### config.mk
export PLATFORM = asap7
export DESIGN_NAME = tsc_capture
export DESIGN_NICKNAME = d
export VERILOG_FILES = /design/src/rtl/tsc_capture.sv
export SDC_FILE = /design/constraint.sdc
export NUM_CORES = 1
export LEC_CHECK = 0
export ABC_AREA = 0
export BUFFER_PORTS_ARGS = -buffer_cell BUFx2_ASAP7_75t_R
export CORE_ASPECT_RATIO = 1.4
export CORE_MARGIN = 1
export CORE_UTILIZATION = 45
export CORNER = TC
export CTS_CLUSTER_SIZE = 25
export DETAILED_ROUTE_END_ITERATION = 8
export PLACE_DENSITY = 0.64
export SETUP_SLACK_MARGIN = 40.0
export SYNTH_ARGS = -nofsm -noshare
export SYNTH_HDL_FRONTEND = slang
export SYNTH_SLANG_ARGS = --single-unit
### constraint.sdc
# times in ps, capacitances in fF
create_clock -name clk -period 900 [get_ports clk]
set_input_delay 90 -clock clk [delete_from_list [all_inputs] [get_ports clk]]
set_output_delay 90 -clock clk [all_outputs]
set_load 5 [all_outputs]
### src/rtl/tsc_capture.sv
// Triggered sample capture: stores ADC samples in a ring buffer while armed,
// stamps the trigger time, keeps capturing a fixed number of post-trigger
// samples, then can stream the buffer oldest-first as start/data/stop frames.
module tsc_capture #(
    parameter int unsigned DATA_W    = 8,
    parameter int unsigned DEPTH     = 32,
    parameter int unsigned POST_TRIG = 16
) (
    input  logic              clk,
    input  logic              reset_n,
    input  logic              start,
    input  logic              sbf,
    input  logic [DATA_W-1:0] adc_data,
    input  logic              adc_rdy,
    input  logic [DATA_W-1:0] trigvl,
    input  logic [1:0]        trig_mode,
    output logic              req,
    output logic              trd,
    output logic              cd,
    output logic [31:0]       trigtm,
    output logic              sd,
    output logic              busy
);

    localparam int unsigned AW = $clog2(DEPTH);
    localparam int unsigned FW = AW + 1;
    localparam int unsigned BW = $clog2(DATA_W);

    typedef enum logic [2:0] {
        StIdle,
        StRunning,
        StPost,
        StSendStart,
        StSendData,
        StSendStop
    } state_e;

    state_e            state_q;
    logic [31:0]       timer_q;
    logic [AW-1:0]     wr_ptr_q;
    logic [AW-1:0]     rd_ptr_q;
    logic [FW-1:0]     fill_q;
    logic [FW-1:0]     send_left_q;
    logic [AW-1:0]     post_cnt_q;
    logic [DATA_W-1:0] prev_q;
    logic              prev_valid_q;
    logic [DATA_W-1:0] shift_q;
    logic [BW-1:0]     bit_cnt_q;
    logic              trd_q;
    logic              cd_q;
    logic [31:0]       trigtm_q;
    logic              sd_q;

    logic [DATA_W-1:0] mem_q [DEPTH];

    logic              acq;
    logic              sample_en;
    logic              trig_hit;
    logic [FW-1:0]     fill_inc;
    logic [AW-1:0]     first_idx;
    logic [DATA_W-1:0] rd_data;

    assign acq       = (state_q == StRunning) || (state_q == StPost);
    assign sample_en = acq && adc_rdy;
    assign rd_data   = mem_q[rd_ptr_q];

    // Trigger condition on the current sample; crossing modes need a prior sample.
    always_comb begin
        trig_hit = 1'b0;
        unique case (trig_mode)
            2'd0: trig_hit = adc_data > trigvl;
            2'd1: trig_hit = adc_data < trigvl;
            2'd2: trig_hit = prev_valid_q && (prev_q <= trigvl) && (adc_data > trigvl);
            2'd3: trig_hit = prev_valid_q && (prev_q >= trigvl) && (adc_data < trigvl);
            default: trig_hit = 1'b0;
        endcase
    end

    // Saturating fill count and oldest-sample index for transmission.
    always_comb begin
        fill_inc  = (fill_q == FW'(DEPTH)) ? fill_q : fill_q + 1'b1;
        first_idx = (fill_q == FW'(DEPTH)) ? wr_ptr_q : '0;
    end

    // Sample storage; left unreset since fill gates what is reachable.
    always_ff @(posedge clk) begin
        if (sample_en) begin
            mem_q[wr_ptr_q] <= adc_data;
        end
    end

    // Control FSM with all outputs registered.
    always_ff @(posedge clk or negedge reset_n) begin
        if (!reset_n) begin
            state_q      <= StIdle;
            timer_q      <= '0;
            wr_ptr_q     <= '0;
            rd_ptr_q     <= '0;
            fill_q       <= '0;
            send_left_q  <= '0;
            post_cnt_q   <= '0;
            prev_q       <= '0;
            prev_valid_q <= 1'b0;
            shift_q      <= '0;
            bit_cnt_q    <= '0;
            trd_q        <= 1'b0;
            cd_q         <= 1'b0;
            trigtm_q     <= '0;
            sd_q         <= 1'b1;
        end else begin
            if (acq) begin
                timer_q <= timer_q + 32'd1;
            end
            if (sample_en) begin
                wr_ptr_q     <= wr_ptr_q + 1'b1;
                fill_q       <= fill_inc;
                prev_q       <= adc_data;
                prev_valid_q <= 1'b1;
            end
            case (state_q)
                StIdle: begin
                    if (start) begin
                        state_q      <= StRunning;
                        timer_q      <= '0;
                        wr_ptr_q     <= '0;
                        fill_q       <= '0;
                        trd_q        <= 1'b0;
                        cd_q         <= 1'b0;
                        prev_q       <= '0;
                        prev_valid_q <= 1'b0;
                    end else if (sbf) begin
                        if (fill_q != '0) begin
                            state_q     <= StSendStart;
                            cd_q        <= 1'b0;
                            sd_q        <= 1'b0;
                            rd_ptr_q    <= first_idx;
                            send_left_q <= fill_q;
                        end else begin
                            cd_q <= 1'b1;
                        end
                    end
                end
                StRunning: begin
                    if (adc_rdy && trig_hit) begin
                        trigtm_q   <= timer_q;
                        post_cnt_q <= AW'(POST_TRIG);
                        if (POST_TRIG == 0) begin
                            state_q <= StIdle;
                            trd_q   <= 1'b1;
                        end else begin
                            state_q <= StPost;
                        end
                    end
                end
                StPost: begin
                    if (adc_rdy) begin
                        post_cnt_q <= post_cnt_q - 1'b1;
                        if (post_cnt_q == AW'(1)) begin
                            state_q <= StIdle;
                            trd_q   <= 1'b1;
                        end
                    end
                end
                StSendStart: begin
                    shift_q   <= rd_data;
                    sd_q      <= rd_data[DATA_W-1];
                    bit_cnt_q <= BW'(DATA_W - 1);
                    state_q   <= StSendData;
                end
                StSendData: begin
                    if (bit_cnt_q == '0) begin
                        sd_q    <= 1'b1;
                        state_q <= StSendStop;
                    end else begin
                        shift_q   <= {shift_q[DATA_W-2:0], 1'b0};
                        sd_q      <= shift_q[DATA_W-2];
                        bit_cnt_q <= bit_cnt_q - 1'b1;
                    end
                end
                StSendStop: begin
                    if (send_left_q == FW'(1)) begin
                        state_q <= StIdle;
                        cd_q    <= 1'b1;
                    end else begin
                        send_left_q <= send_left_q - 1'b1;
                        rd_ptr_q    <= rd_ptr_q + 1'b1;
                        sd_q        <= 1'b0;
                        state_q     <= StSendStart;
                    end
                end
                default: state_q <= StIdle;
            endcase
        end
    end

    assign req    = acq;
    assign busy   = (state_q != StIdle);
    assign trd    = trd_q;
    assign cd     = cd_q;
    assign trigtm = trigtm_q;
    assign sd     = sd_q;

endmodule

-- After elaboration in Yosys (flattened, before gate mapping)
Memories as Yosys holds them, arrays and structs flattened.
Cells that the tools add are included.
- memory bits (writable): 256
- output and inout bits: 37
- bits in registers: 116
- input port bits: 23
- memories: 1
- word-level logic and storage cells: 137
- reduce and logical (&&, ||, !) cells: 25
- add/subtract/negate cells: 7
- equality and inequality tests: 24
- multiplexer cells: 61
- order comparisons: 4
- memories (memory ; depth ; bits a word ; read ports ; clocked after memory_dff ; write ports ; line ; text):
    mem_q ; 32 ; 8 ; 1 ; 0 ; 1 ; 54 ; logic [DATA_W-1:0] mem_q [DEPTH];
- operators by type and width (cell ; count):
    $mux W32 ; 3
    $mux W5 ; 10
    $mux W6 ; 8
    $add A32 B1 Y32 const B ; 1
    $mux W3 ; 8
    $mux W8 ; 3
    $pmux W5 S2 ; 2
    $ne A2 B2 Y1 const B ; 9
    $pmux W3 S6 ; 1
    $mux W1 ; 17
    $pmux W7 S2 ; 1
    $pmux W6 S2 ; 1
    $add A5 B1 Y5 const B ; 2
    $reduce_and A5 Y1 ; 2
    $ge A8 B8 Y1 ; 1
    $gt A8 B8 Y1 ; 1
    $le A8 B8 Y1 ; 1
    $lt A8 B8 Y1 ; 1
    $pmux W1 S4 ; 2
    $reduce_bool A2 Y1 ; 4
    $mux W7 ; 1
    $add A6 B1 Y6 const B ; 1
    $eq A3 B2 Y1 const B ; 2
    $eq A3 B3 Y1 const B ; 2
    25 further kinds ; 37

-- Depth between registers and ports, before layout
Gate-level depths: netlist of run 1.
- depth in word-level cells: 7
- depth in mapped cells: 10
- gate-level depth less buffers: 7

-- Worst setup path after synthesis of run 1
No wires, ideal clock.
- path type: register to register
- start point: register timer_q[1]
- end point: register timer_q[26]
- path buffers: 0
- setup slack: 506.6 ps
- period minus slack after synthesis: 393.4 ps
- stages on the path, launching flop included: 8
- data arrival time: 374.9 ps
- required time: 881.5 ps
- setup time: 18.5 ps
- cell sequence: DFFASRHQNx1 > OR3x1 > OR4x1 > OR3x1 > OR5x1 > OR5x1 > XOR2x2 > AND2x4
- longest elaborated chain between the ends: 4
- ends and longest elaborated chain (what ; line ; text):
    start: declaration ; 39 ; logic [31:0] timer_q;
    start signal: assignment ; 112 ; timer_q <= timer_q + 32'd1;
    $add A32 B1 Y32 * ; 112 ;
    $mux W32 * ; 111 ; if (acq) begin
    $mux W32 ; 122 ; if (start) begin
    $mux W32 * ; 120 ; case (state_q)
Mark *: on every way between the ends. The rest lies on a longest branch, timed or not.
A chain may end at the register's enable or synchronous reset.

-- Worst setup path after layout of run 1
- start point: register state_q[0]
- end point: memory mem_q[14][4]
- longest elaborated chain between the ends: 5
- elaborated cells between the ends (all ways): 6
- those cells by class: 2 x eq/ne; 2 x mux; 2 x reduce/logical
- ends and longest elaborated chain (what ; line ; text):
    start: declaration ; 38 ; state_e state_q;
    start signal: assignment ; 95 ; state_q <= StIdle;
    start signal: assignment ; 123 ; state_q <= StRunning;
    start signal: assignment ; 133 ; state_q <= StSendStart;
    $eq A3 B1 Y1 / $eq A3 B2 Y1 (equally long branches) ; 63 ; assign acq = (state_q == StRunning) || (state_q == StPost);
    $logic_or A1 B1 Y1 * ; 63 ;
    $logic_and A1 B1 Y1 * ; 64 ; assign sample_en = acq && adc_rdy;
    $mux W1 * ; 87 ; if (sample_en) begin
    $mux W1 (implied by the code) * ; 88 ; mem_q[wr_ptr_q] <= adc_data;
    end: declaration ; 54 ;
Marks and branches as above.

==> flow_summary.yaml, run 1 <==
floorplan:
  die_h_um: 31.1
  start_util_pct: 45.4
  fp.dieW_um: 22.8
  die-area_um2: 707
  placementRows: 107
  num_io_pins: 60
  core_um2: 598
sta:
  rsz0062_at_grt: "false"
  hold_viol_final: 0
  finalCriticalPeriod_ps: 546
  maxSlewViolCount: 0
  fin_ws_ps: 354
  fin_skew_ps: 11.2
  setup_tns_ps: 0
  tightestPinTransition_ps: 244
  setup_viol: 0
  timing.slew.headroom_pct: 23.6
  fin_crit_sh_pct: 60.7
  max_freq_mhz: 1830
critical_path:
  cp.required_ps: 977
  critPathKind: "reg -> reg"
  critPathCaptureType: "flip-flop"
  critPathArrivalTime_ps: 623
  worst-path-max-fanout: 21
  r2r.worst_path.cells: 8
  worstSetupStartpointType: "flip-flop"
placed_design:
  dp_hpwl_um: 3480
  place_ws_ps: 286
  port_buffers: 59
  gp_congestion: 0.593
synth:
  synth_area_leaders: "DFFHQNx1 (28%), DFFASRHQNx1 (16%), AO21x1 (9.3%)"
  synth_fa_ha_area_share_pct: 0.0484
  synthFlopType: "DFFHQNx1"
  synth_top_area_share_pct: 27.5
  synth_comb_area_leader: "simple AND/OR/NAND/NOR gates"
  ys_ff_latch: 372
  synthMostInstantiatedCell: "AO21x1"
  synth_top_cell_by_area: "DFFHQNx1"
  synthDistinctLibCells: 40
  synth_area_um2: 271
  async_reset_ff_share_pct: 31.2
  synth_xor_area_share_pct: 2.49
  synth_common_cells: "AO21x1 (289), DFFHQNx1 (256), NOR2x1 (239)"
  synth_simple_gate_area_share_pct: 24.0
  seq_area_frac_synth_pct: 43.7
  syn_avg_cell_area_um2: 0.130
  synth_compound_area_share_pct: 22.0
  yosys_warnings: 1
  netlist_instances: 2090
clocking:
  holdBufCountCts: 0
  cts.sinks: 372
  clock_latency_ps: 95
  cts_tree: "built"
  numCtsBuffers: 20
  cts.path.max_buffers: 3
  cts-resized-gates: 0
  root_buffer: "BUFx8"
  post-cts-setup-buffer-count: 0
  clk_pin_slew_ps: 18
  htreeDepth: 1
drt:
  num_vias: 17800
  drc: 0
  ant_nets: 0
  drt-initial-drc-count: 437
  wl_um: 5400
  wl_per_cell_um: 2.28
  vias_per_cell: 7.53
  drt-pass1-iter-count: 4
worst_hold_path:
  hold_path.class: "in -> async"
layout:
  diodes: 0
  final_net_count: 2161
  final-seq-area_um2: 119
  drive_above_1_share_pct: 20.3
  syn_to_final_growth_pct: 5.41
  multi_input_area_um2: 132
  fill_cells: 2974
grt:
  grt_pass1_vias: 16000
  grt_util_all_layers_pct: 8.98
  grt_pass1_wl_um: 8330
  grt_overflow: 0
  grt_start_max_net_pins: 157
status:
  status: "finished clean"
power:
  ir_drop_mv: 3.75
  power_leakage_nw: 231
  cellPowerDensity_mw_per_mm2: 7340
flow_run:
  maxCapViolCount: 0
cells by family (layout without fill, tap and decap cells):
kind of cell | count (synthesis) | count (layout)
buffers and inverters | 367 | 314
AOI/OAI and AO/OA | 582 | 582
and+or+nand+nor | 725 | 725
xor gates and xnor gates | 42 | 42
DFF | 372 | 372
other | 1 | 116
adders and majority gates | 1 | 1
metal layers:
metal	global-route usage [%]	routed length, um	part of all wire (%)	up-vias
M1	-	-	-	6964
M2	20.5	2040	38	10000
M3	20.1	2900	54	741
M4	1.10	354	6.6	61
M5	1.60	107	2.0	4
M6	0	0	0	2
M7	0	0	0	-
final cells by class:
class | instances | area share [%]
clock inverter | 4 | 0.122
inverter | 202 | 3.09
tie | 116 | 1.77
clock buffer | 32 | 3.13
multi-input combinational | 1350 | 46.0
timing repair buffer | 76 | 2.21
tap | 214 | 2.18
sequential | 372 | 41.5
where the power goes:
group / total [mW] / leakage, nW / internal, mW / switching, mW
sequential: 0.858 / 75.2 / 0.729 / 0.129
clock: 0.385 / 14.4 / 0.213 / 0.173
combinational: 0.856 / 141 / 0.426 / 0.430
state kept, by name, summed over array words and instances, names as in the netlist, 6 cells and up:
register     flops
trigtm          32
send_left_q      6
timer_q         32
prev_q           8
shift_q          7
mem_q          256
fill_q           6
path summary, 6_finish.rpt:
path	start	end	slack, ps
max	state_q[0]	mem_q[14][4]	354
min	reset_n	post_cnt_q[2]	23
min in group clk	adc_rdy	post_cnt_q[3]	34
max in group asynchronous	reset_n	timer_q[11]	703
max reg2reg	state_q[0]	mem_q[14][4]	354
min reg2reg	trigtm[26]	trigtm[26]	57
critical path, cell delays in order (launching register included):
cell and delay [ps]:
DFFASRHQNx1 102, XNOR2x1 42, OR3x1 34, BUFx3 38, NOR2x1 60, AND3x1 99
NAND2x1 84, NAND2x1 29, OA21x2 26
layout by cell type, fill, tap and decap left out, types with 16 or more instances in the layout:
cell           n
OR2x2         16
XOR2x2        21
OA211x2      140
OA21x2        59
OR3x1        106
NAND2x1      172
BUFx3         16
AOI21x1       46
AO21x1       289
BUFx2         58
INVx1        202
AND2x2        61
DFFASRHQNx1  116
XNOR2x2       20
BUFx16f       18
NOR2x1       239
OAI21x1       16
TIEHIx1      116
DFFHQNx1     256
AND3x1        60
AND4x1        45
stage by stage:
stage / util [%] / hold WS (ps) / instance area, um2 / total power [mW] / cells
floorplan: - / 56.0 / 276 / 1.63 / 2205
global placement: 46.2 / 58.0 / 276 / 1.71 / 2329
detailed placement: 46.2 / 58.4 / 276 / 1.72 / 2329
CTS: 47.8 / 25.2 / 286 / 2.10 / 2365
global route: 47.9 / 24.3 / 286 / 2.17 / 2366
finish: 47.9 / 23.0 / 286 / 2.10 / 2366
(Power assumes the default switching activity.)
==> inputs of run 2 (changes only) <==
==> constraint.sdc (replaced) <==
# times in ps, capacitances in fF
create_clock -name clk -period 530 [get_ports clk]
set_input_delay 53 -clock clk [delete_from_list [all_inputs] [get_ports clk]]
set_output_delay 53 -clock clk [all_outputs]
set_load 5 [all_outputs]
==> run 2 against run 1 <==
The run now ends with slew limit unresolved. Non-clock buffer count increased by 14. Sequential cell count stayed put. Maximum frequency grew 8.4%. Clock skew decreased by 0.88 ps. Sequential power grew 69%. Via count up 0.59%. Total power increased by 67%. Count of clock-buffer cells in the layout grew 1. Global-route usage rose by 0.20 points. Register-to-register slack got worse by 330 ps. Critical path depth fell by 1. Critical path type unchanged. Largest power group is now combinational cells.
==> flow_summary.yaml, run 2 (synthesized netlist as in run 1, its figures left out) <==
critical_path:
  worstSetupStartpointType: "flip-flop"
  worstPathCellList: "BUFx10, OA211x2, OR3x1, AND3x1, OR3x1, AO21x1, AO22x1"
  crit_path_max_incr_delay_ps: 105
  r2r_slack_ps: 26
  worst-path-max-fanout: 142
  worst-path-buf-inv: 1
  path_delay_family: "compound AO/OA/AOI/OAI gates"
  worstSetupPathDepth: 7
  r2r.worst_path.cells: 7
  rr_startpoint: "rd_ptr_q[0]"
  critPathKind: "reg -> reg"
  startpoint: "rd_ptr_q[0]"
  crit_top_cell: "OR3x1"
  critPathArrivalTime_ps: 587
  cp.required_ps: 613
  crit_end: "shift_q[4]"
  regToRegEndpoint: "shift_q[4]"
  crit_slowest_cell: "OA211x2"
  critPathCaptureType: "flip-flop"
power:
  ir_drop_mv: 6.47
  cellPowerDensity_mw_per_mm2: 12300
  power_leakage_nw: 230
  p_total_mw: 3.51
layout:
  largest_reg_flops: 256
  final_common_cell: "AO21x1"
  most-common-layout-cells: "AO21x1 (289), DFFHQNx1 (256), NOR2x1 (239)"
  design_area_um2: 286
  final_core_utilization_pct: 47.8
  drive_above_1_share_pct: 20.8
  diodes: 0
  regMostFlops: "mem_q"
  fill_cells: 3044
  stdcell_count: 2380
  syn_to_final_growth_pct: 5.32
  final_net_count: 2175
sta:
  finalCriticalPeriod_ps: 504
  whs_ps: 3.69
  hold_viol_final: 0
  maxSlewViolCount: 124
  setup_viol: 0
  rsz0062_at_grt: "false"
  tightestPinTransition_ps: 462
  fin_crit_sh_pct: 95.0
  fin_ws_ps: 26.4
  fin_skew_ps: 10.3
  timing.slew.headroom_pct: -44.4
  max_freq_mhz: 1990
  setup_tns_ps: 0
drt:
  drt-pass1-iter-count: 4
  vias_per_cell: 7.53
  wl_per_cell_um: 2.29
  drc: 0
  num_vias: 17900
  drt-initial-drc-count: 349
  ant_nets: 0
  wl_um: 5460
grt:
  grt_pass1_wl_um: 8500
  grt_util_all_layers_pct: 9.18
  grt_start_max_net_pins: 143
  grt_overflow: 0
  grt_pass1_vias: 16200
floorplan:
  die-area_um2: 707
  start_util_pct: 45.4
  core_um2: 598
  placementRows: 107
  die_h_um: 31.1
  fp.dieW_um: 22.8
  num_io_pins: 60
status:
  violations: "slew limit"
  status: "finished, violations left"
clocking:
  cts.sinks: 372
  htreeDepth: 1
  cts.path.max_buffers: 3
  cts_tree: "built"
  cts-resized-gates: 0
  numCtsBuffers: 20
  clk_pin_slew_ps: 19
  clock_latency_ps: 94
  post-cts-setup-buffer-count: 0
  root_buffer: "BUFx8"
placed_design:
  dp.cells: 2341
  gp_congestion: 0.577
  place_ws_ps: 89.0
  dpl-instance-area_um2: 277
  port_buffers: 59
  dp_hpwl_um: 3600
worst_hold_path:
  hold_path.class: "in -> async"
flow_run:
  maxCapViolCount: 0
run 2: changes by cell type in the layout (fill, tap and decap cells not counted), sizes merged:
cell / delta
INV: -1
BUF: +15
run 2: area by class of cell:
class,instances,area (um2),share of cell area [%]
Sequential cell,372,119,41.5
Tap cell,214,6.24,2.18
Clock buffer,33,7.90,2.76
Clock inverter,3,0.277,0.0969
Tie cell,116,5.07,1.78
Timing Repair Buffer,90,7.22,2.53
Multi-Input combinational cell,1350,132,46.1
Inverter,202,8.84,3.09
run 2: how the worst min path moves through the flow:
stage                from             to
5_1_grt           reset_n      fill_q[3]
2_1_floorplan     reset_n             sd
6_report          reset_n  post_cnt_q[2]
4_1_cts               sbf             cd
3_3_place_gp   trigtm[25]     trigtm[25]
3_5_place_dp    trigtm[7]      trigtm[7]
run 2: repair_timing:
item                                   CTS  global route
setup endpoints to repair                0             0
hold buffers                             3             0
endpoints found under the hold margin   60             0
run 2: routing by layer:
layer | GRT usage, % | routed length [um] | up-vias
M5 | 1.38 | 91 | 0
M1 | - | - | 6992
M4 | 1.38 | 372 | 67
M2 | 20.0 | 2010 | 10100
M7 | 0 | 0 | -
M3 | 21.3 | 2990 | 756
M6 | 0 | 0 | 0
run 2: power by group:
group / switching [mW] / internal, mW / total [mW] / leakage (nW)
combinational: 0.733 / 0.726 / 1.46 / 143
sequential: 0.216 / 1.24 / 1.45 / 75.2
clock: 0.287 / 0.310 / 0.597 / 12.4
total: 1.24 / 2.27 / 3.51 / 230
==> inputs of run 3 (changes only) <==
--- a/config.mk
+++ b/config.mk
@@ -5,15 +5,15 @@
 export SDC_FILE = /design/constraint.sdc
 export NUM_CORES = 1
 export LEC_CHECK = 0
-export ABC_AREA = 0
-export BUFFER_PORTS_ARGS = -buffer_cell BUFx2_ASAP7_75t_R
+export ABC_AREA = 1
 export CORE_ASPECT_RATIO = 1.4
 export CORE_MARGIN = 1
 export CORE_UTILIZATION = 45
 export CORNER = TC
 export CTS_CLUSTER_SIZE = 25
 export DETAILED_ROUTE_END_ITERATION = 8
-export PLACE_DENSITY = 0.64
+export DONT_BUFFER_PORTS = 1
+export PLACE_DENSITY = 0.63
 export SETUP_SLACK_MARGIN = 40.0
 export SYNTH_ARGS = -nofsm -noshare
 export SYNTH_HDL_FRONTEND = slang
==> run 3 against run 2 <==
The flow now finishes without violations. Clock power is essentially flat. First-iteration DRC count shrank 11%. Sequential cell count is the same. Die area grew 2.2%. Wire length grew 8.4%. Critical path type unchanged. Largest cell class unchanged.
==> flow_summary.yaml, run 3 <==
floorplan:
  die_h_um: 31.4
  start_util_pct: 45.5
  core_um2: 611
  num_io_pins: 60
  placementRows: 108
  die-area_um2: 722
  fp.dieW_um: 23.0
critical_path:
  critPathArrivalTime_ps: 525
  rr_startpoint: "state_q[1]"
  cp.required_ps: 603
  critPathKind: "reg -> reg"
  crit_path_max_incr_delay_ps: 83
  worstSetupStartpointType: "flip-flop"
  crit_slowest_cell: "DFFASRHQNx1"
  worstPathCellList: "INVx3, AND3x1, NOR2x2, NOR2x2, AND4x2, NAND2x2, NAND2x1, OA21x2"
  r2r.worst_path.cells: 8
  startpoint: "state_q[1]"
  worst-path-max-fanout: 18
  crit_top_cell: "NOR2x2"
  critPathCaptureType: "flip-flop"
drt:
  drt-initial-drc-count: 311
  wl_m3_um: 3120
  wirelength_m2_um: 2290
  wl_per_cell_um: 2.48
  wl_um: 5920
  ant_nets: 0
  wl_m4_um: 406
  vias_per_cell: 7.62
  num_vias: 18200
  drt-pass1-iter-count: 7
  drc: 0
sta:
  max_freq_mhz: 2210
  hold_viol_final: 0
  fin_ws_ps: 77.5
  setup_viol: 0
  maxSlewViolCount: 0
  fin_skew_ps: 9.93
  whs_ps: 5.03
  fin_crit_sh_pct: 85.4
  finalCriticalPeriod_ps: 452
  rsz0062_at_grt: "false"
  timing.slew.headroom_pct: 30.4
  setup_tns_ps: 0
  tightestPinTransition_ps: 223
layout:
  regMostFlops: "mem_q"
  syn_to_final_growth_pct: 4.26
  final-seq-area_um2: 119
  diodes: 0
  final_common_cell: "AO21x1"
  drive_above_1_share_pct: 20.4
  multi_input_area_um2: 141
  fill_cells: 3031
  final_core_utilization_pct: 47.4
  final_net_count: 2176
  design_area_um2: 290
  largest_reg_flops: 256
  most-common-layout-cells: "AO21x1 (359), NAND2x1 (357), OA21x2 (264)"
synth:
  async_reset_ff_share_pct: 31.2
  syn_avg_cell_area_um2: 0.131
  ys_ff_latch: 372
  synth_top_area_share_pct: 26.9
  synth_top_cell_by_area: "DFFHQNx1"
  netlist_instances: 2119
  seq_area_frac_synth_pct: 42.7
  synth_common_cells: "AO21x1 (359), NAND2x1 (357), OA21x2 (264)"
  synthFlopType: "DFFHQNx1"
  synth_area_leaders: "DFFHQNx1 (27%), DFFASRHQNx1 (16%), AO21x1 (11%)"
  synthDistinctLibCells: 42
  synthMostInstantiatedCell: "AO21x1"
  synth_area_um2: 278
  yosys_warnings: 1
grt:
  grt_pass1_vias: 16000
  grt_overflow: 0
  grt_util_all_layers_pct: 9.64
  grt_pass1_wl_um: 8990
  grt_start_max_net_pins: 142
clocking:
  cts.path.max_buffers: 3
  root_buffer: "BUFx8"
  holdBufCountCts: 17
  cts_tree: "built"
  clk_pin_slew_ps: 20
  numCtsBuffers: 20
  htreeDepth: 1
  cts.sinks: 372
  clock_latency_ps: 92
  post-cts-setup-buffer-count: 0
status:
  status: "finished clean"
placed_design:
  place_ws_ps: 85.8
  gp_congestion: 0.576
  dp_hpwl_um: 3770
  port_buffers: 0
  dpl-instance-area_um2: 280
power:
  power_leakage_nw: 253
  ir_drop_mv: 5.26
  cellPowerDensity_mw_per_mm2: 10100
worst_hold_path:
  hold_path.class: "in -> reg"
  min_from: "adc_data[0]"
  hold_path_depth: 3
flow_run:
  maxCapViolCount: 0
[run 3: cell types whose count changed in the layout (fill, tap and decap cells not counted), sizes merged, moves of 13 or more]
cell   change
AND2      -18
AND3      -13
AND4      -36
AO21      +70
BUF       -57
INV       -41
NAND2    +198
NOR2      -97
OA21     +205
OA211    -135
OAI21     +58
OR3       -97
[run 3: final timing paths]
check                               end  slack, ps
hold reg to reg               trigtm[4]         55
min in group asynchronous    trigtm[25]         16
setup reg to reg           mem_q[27][3]         78
setup / recovery           mem_q[27][3]         78
hold / removal             mem_q[17][0]          5
max in group asynchronous            sd        390
[run 3: cell families (layout without fill, tap and decap cells)]
kind of cell	Yosys count	count (layout)	share of synthesized area [%]
compound gates	784	784	28.1
xor+xnor	22	22	1.28
buf+inv	297	230	6.58
flops	372	372	42.7
other cells	1	116	0.0157
simple gates	643	643	21.3
[run 3: report_power, final]
part | switching (mW) | internal, mW
logic | 0.685 | 0.524
registers | 0.122 | 0.996
clock network | 0.291 | 0.306
[run 3: metal layers]
metal / track usage, % / share of wire [%] / vias to the layer above
M7: 0 / 0 / -
M6: 0 / 0 / 0
M5: 1.48 / 1.7 / 0
M4: 1.43 / 6.9 / 65
M3: 21.3 / 53 / 782
M2: 22.3 / 39 / 10300
M1: - / - / 6969
[run 3: worst max-delay path: cells and delay by family (launching register included)]
family	cells	cell delay [ps]
AO/OA/AOI/OAI	1	24
buffers and inverters	1	27
flip-flops	1	83
AND/OR/NAND/NOR	6	286
[run 3: final cells by class]
| class | count | area share (%) |
|---|---|---|
| clock inverter | 6 | 0.171 |
| inverter | 158 | 2.43 |
| tap | 216 | 2.17 |
| timing repair buffer | 36 | 1.23 |
| sequential | 372 | 41.0 |
| tie | 116 | 1.75 |
| clock buffer | 30 | 2.65 |
| multi-input combinational | 1449 | 48.6 |
[run 3: per-stage QoR]
step                      instances  power [mW]
after floorplan                2234        2.20
after CTS                      2381        2.92
after detailed placement       2328        2.32
after global routing           2383        3.01
after global placement         2328        2.31
final                          2383        2.92
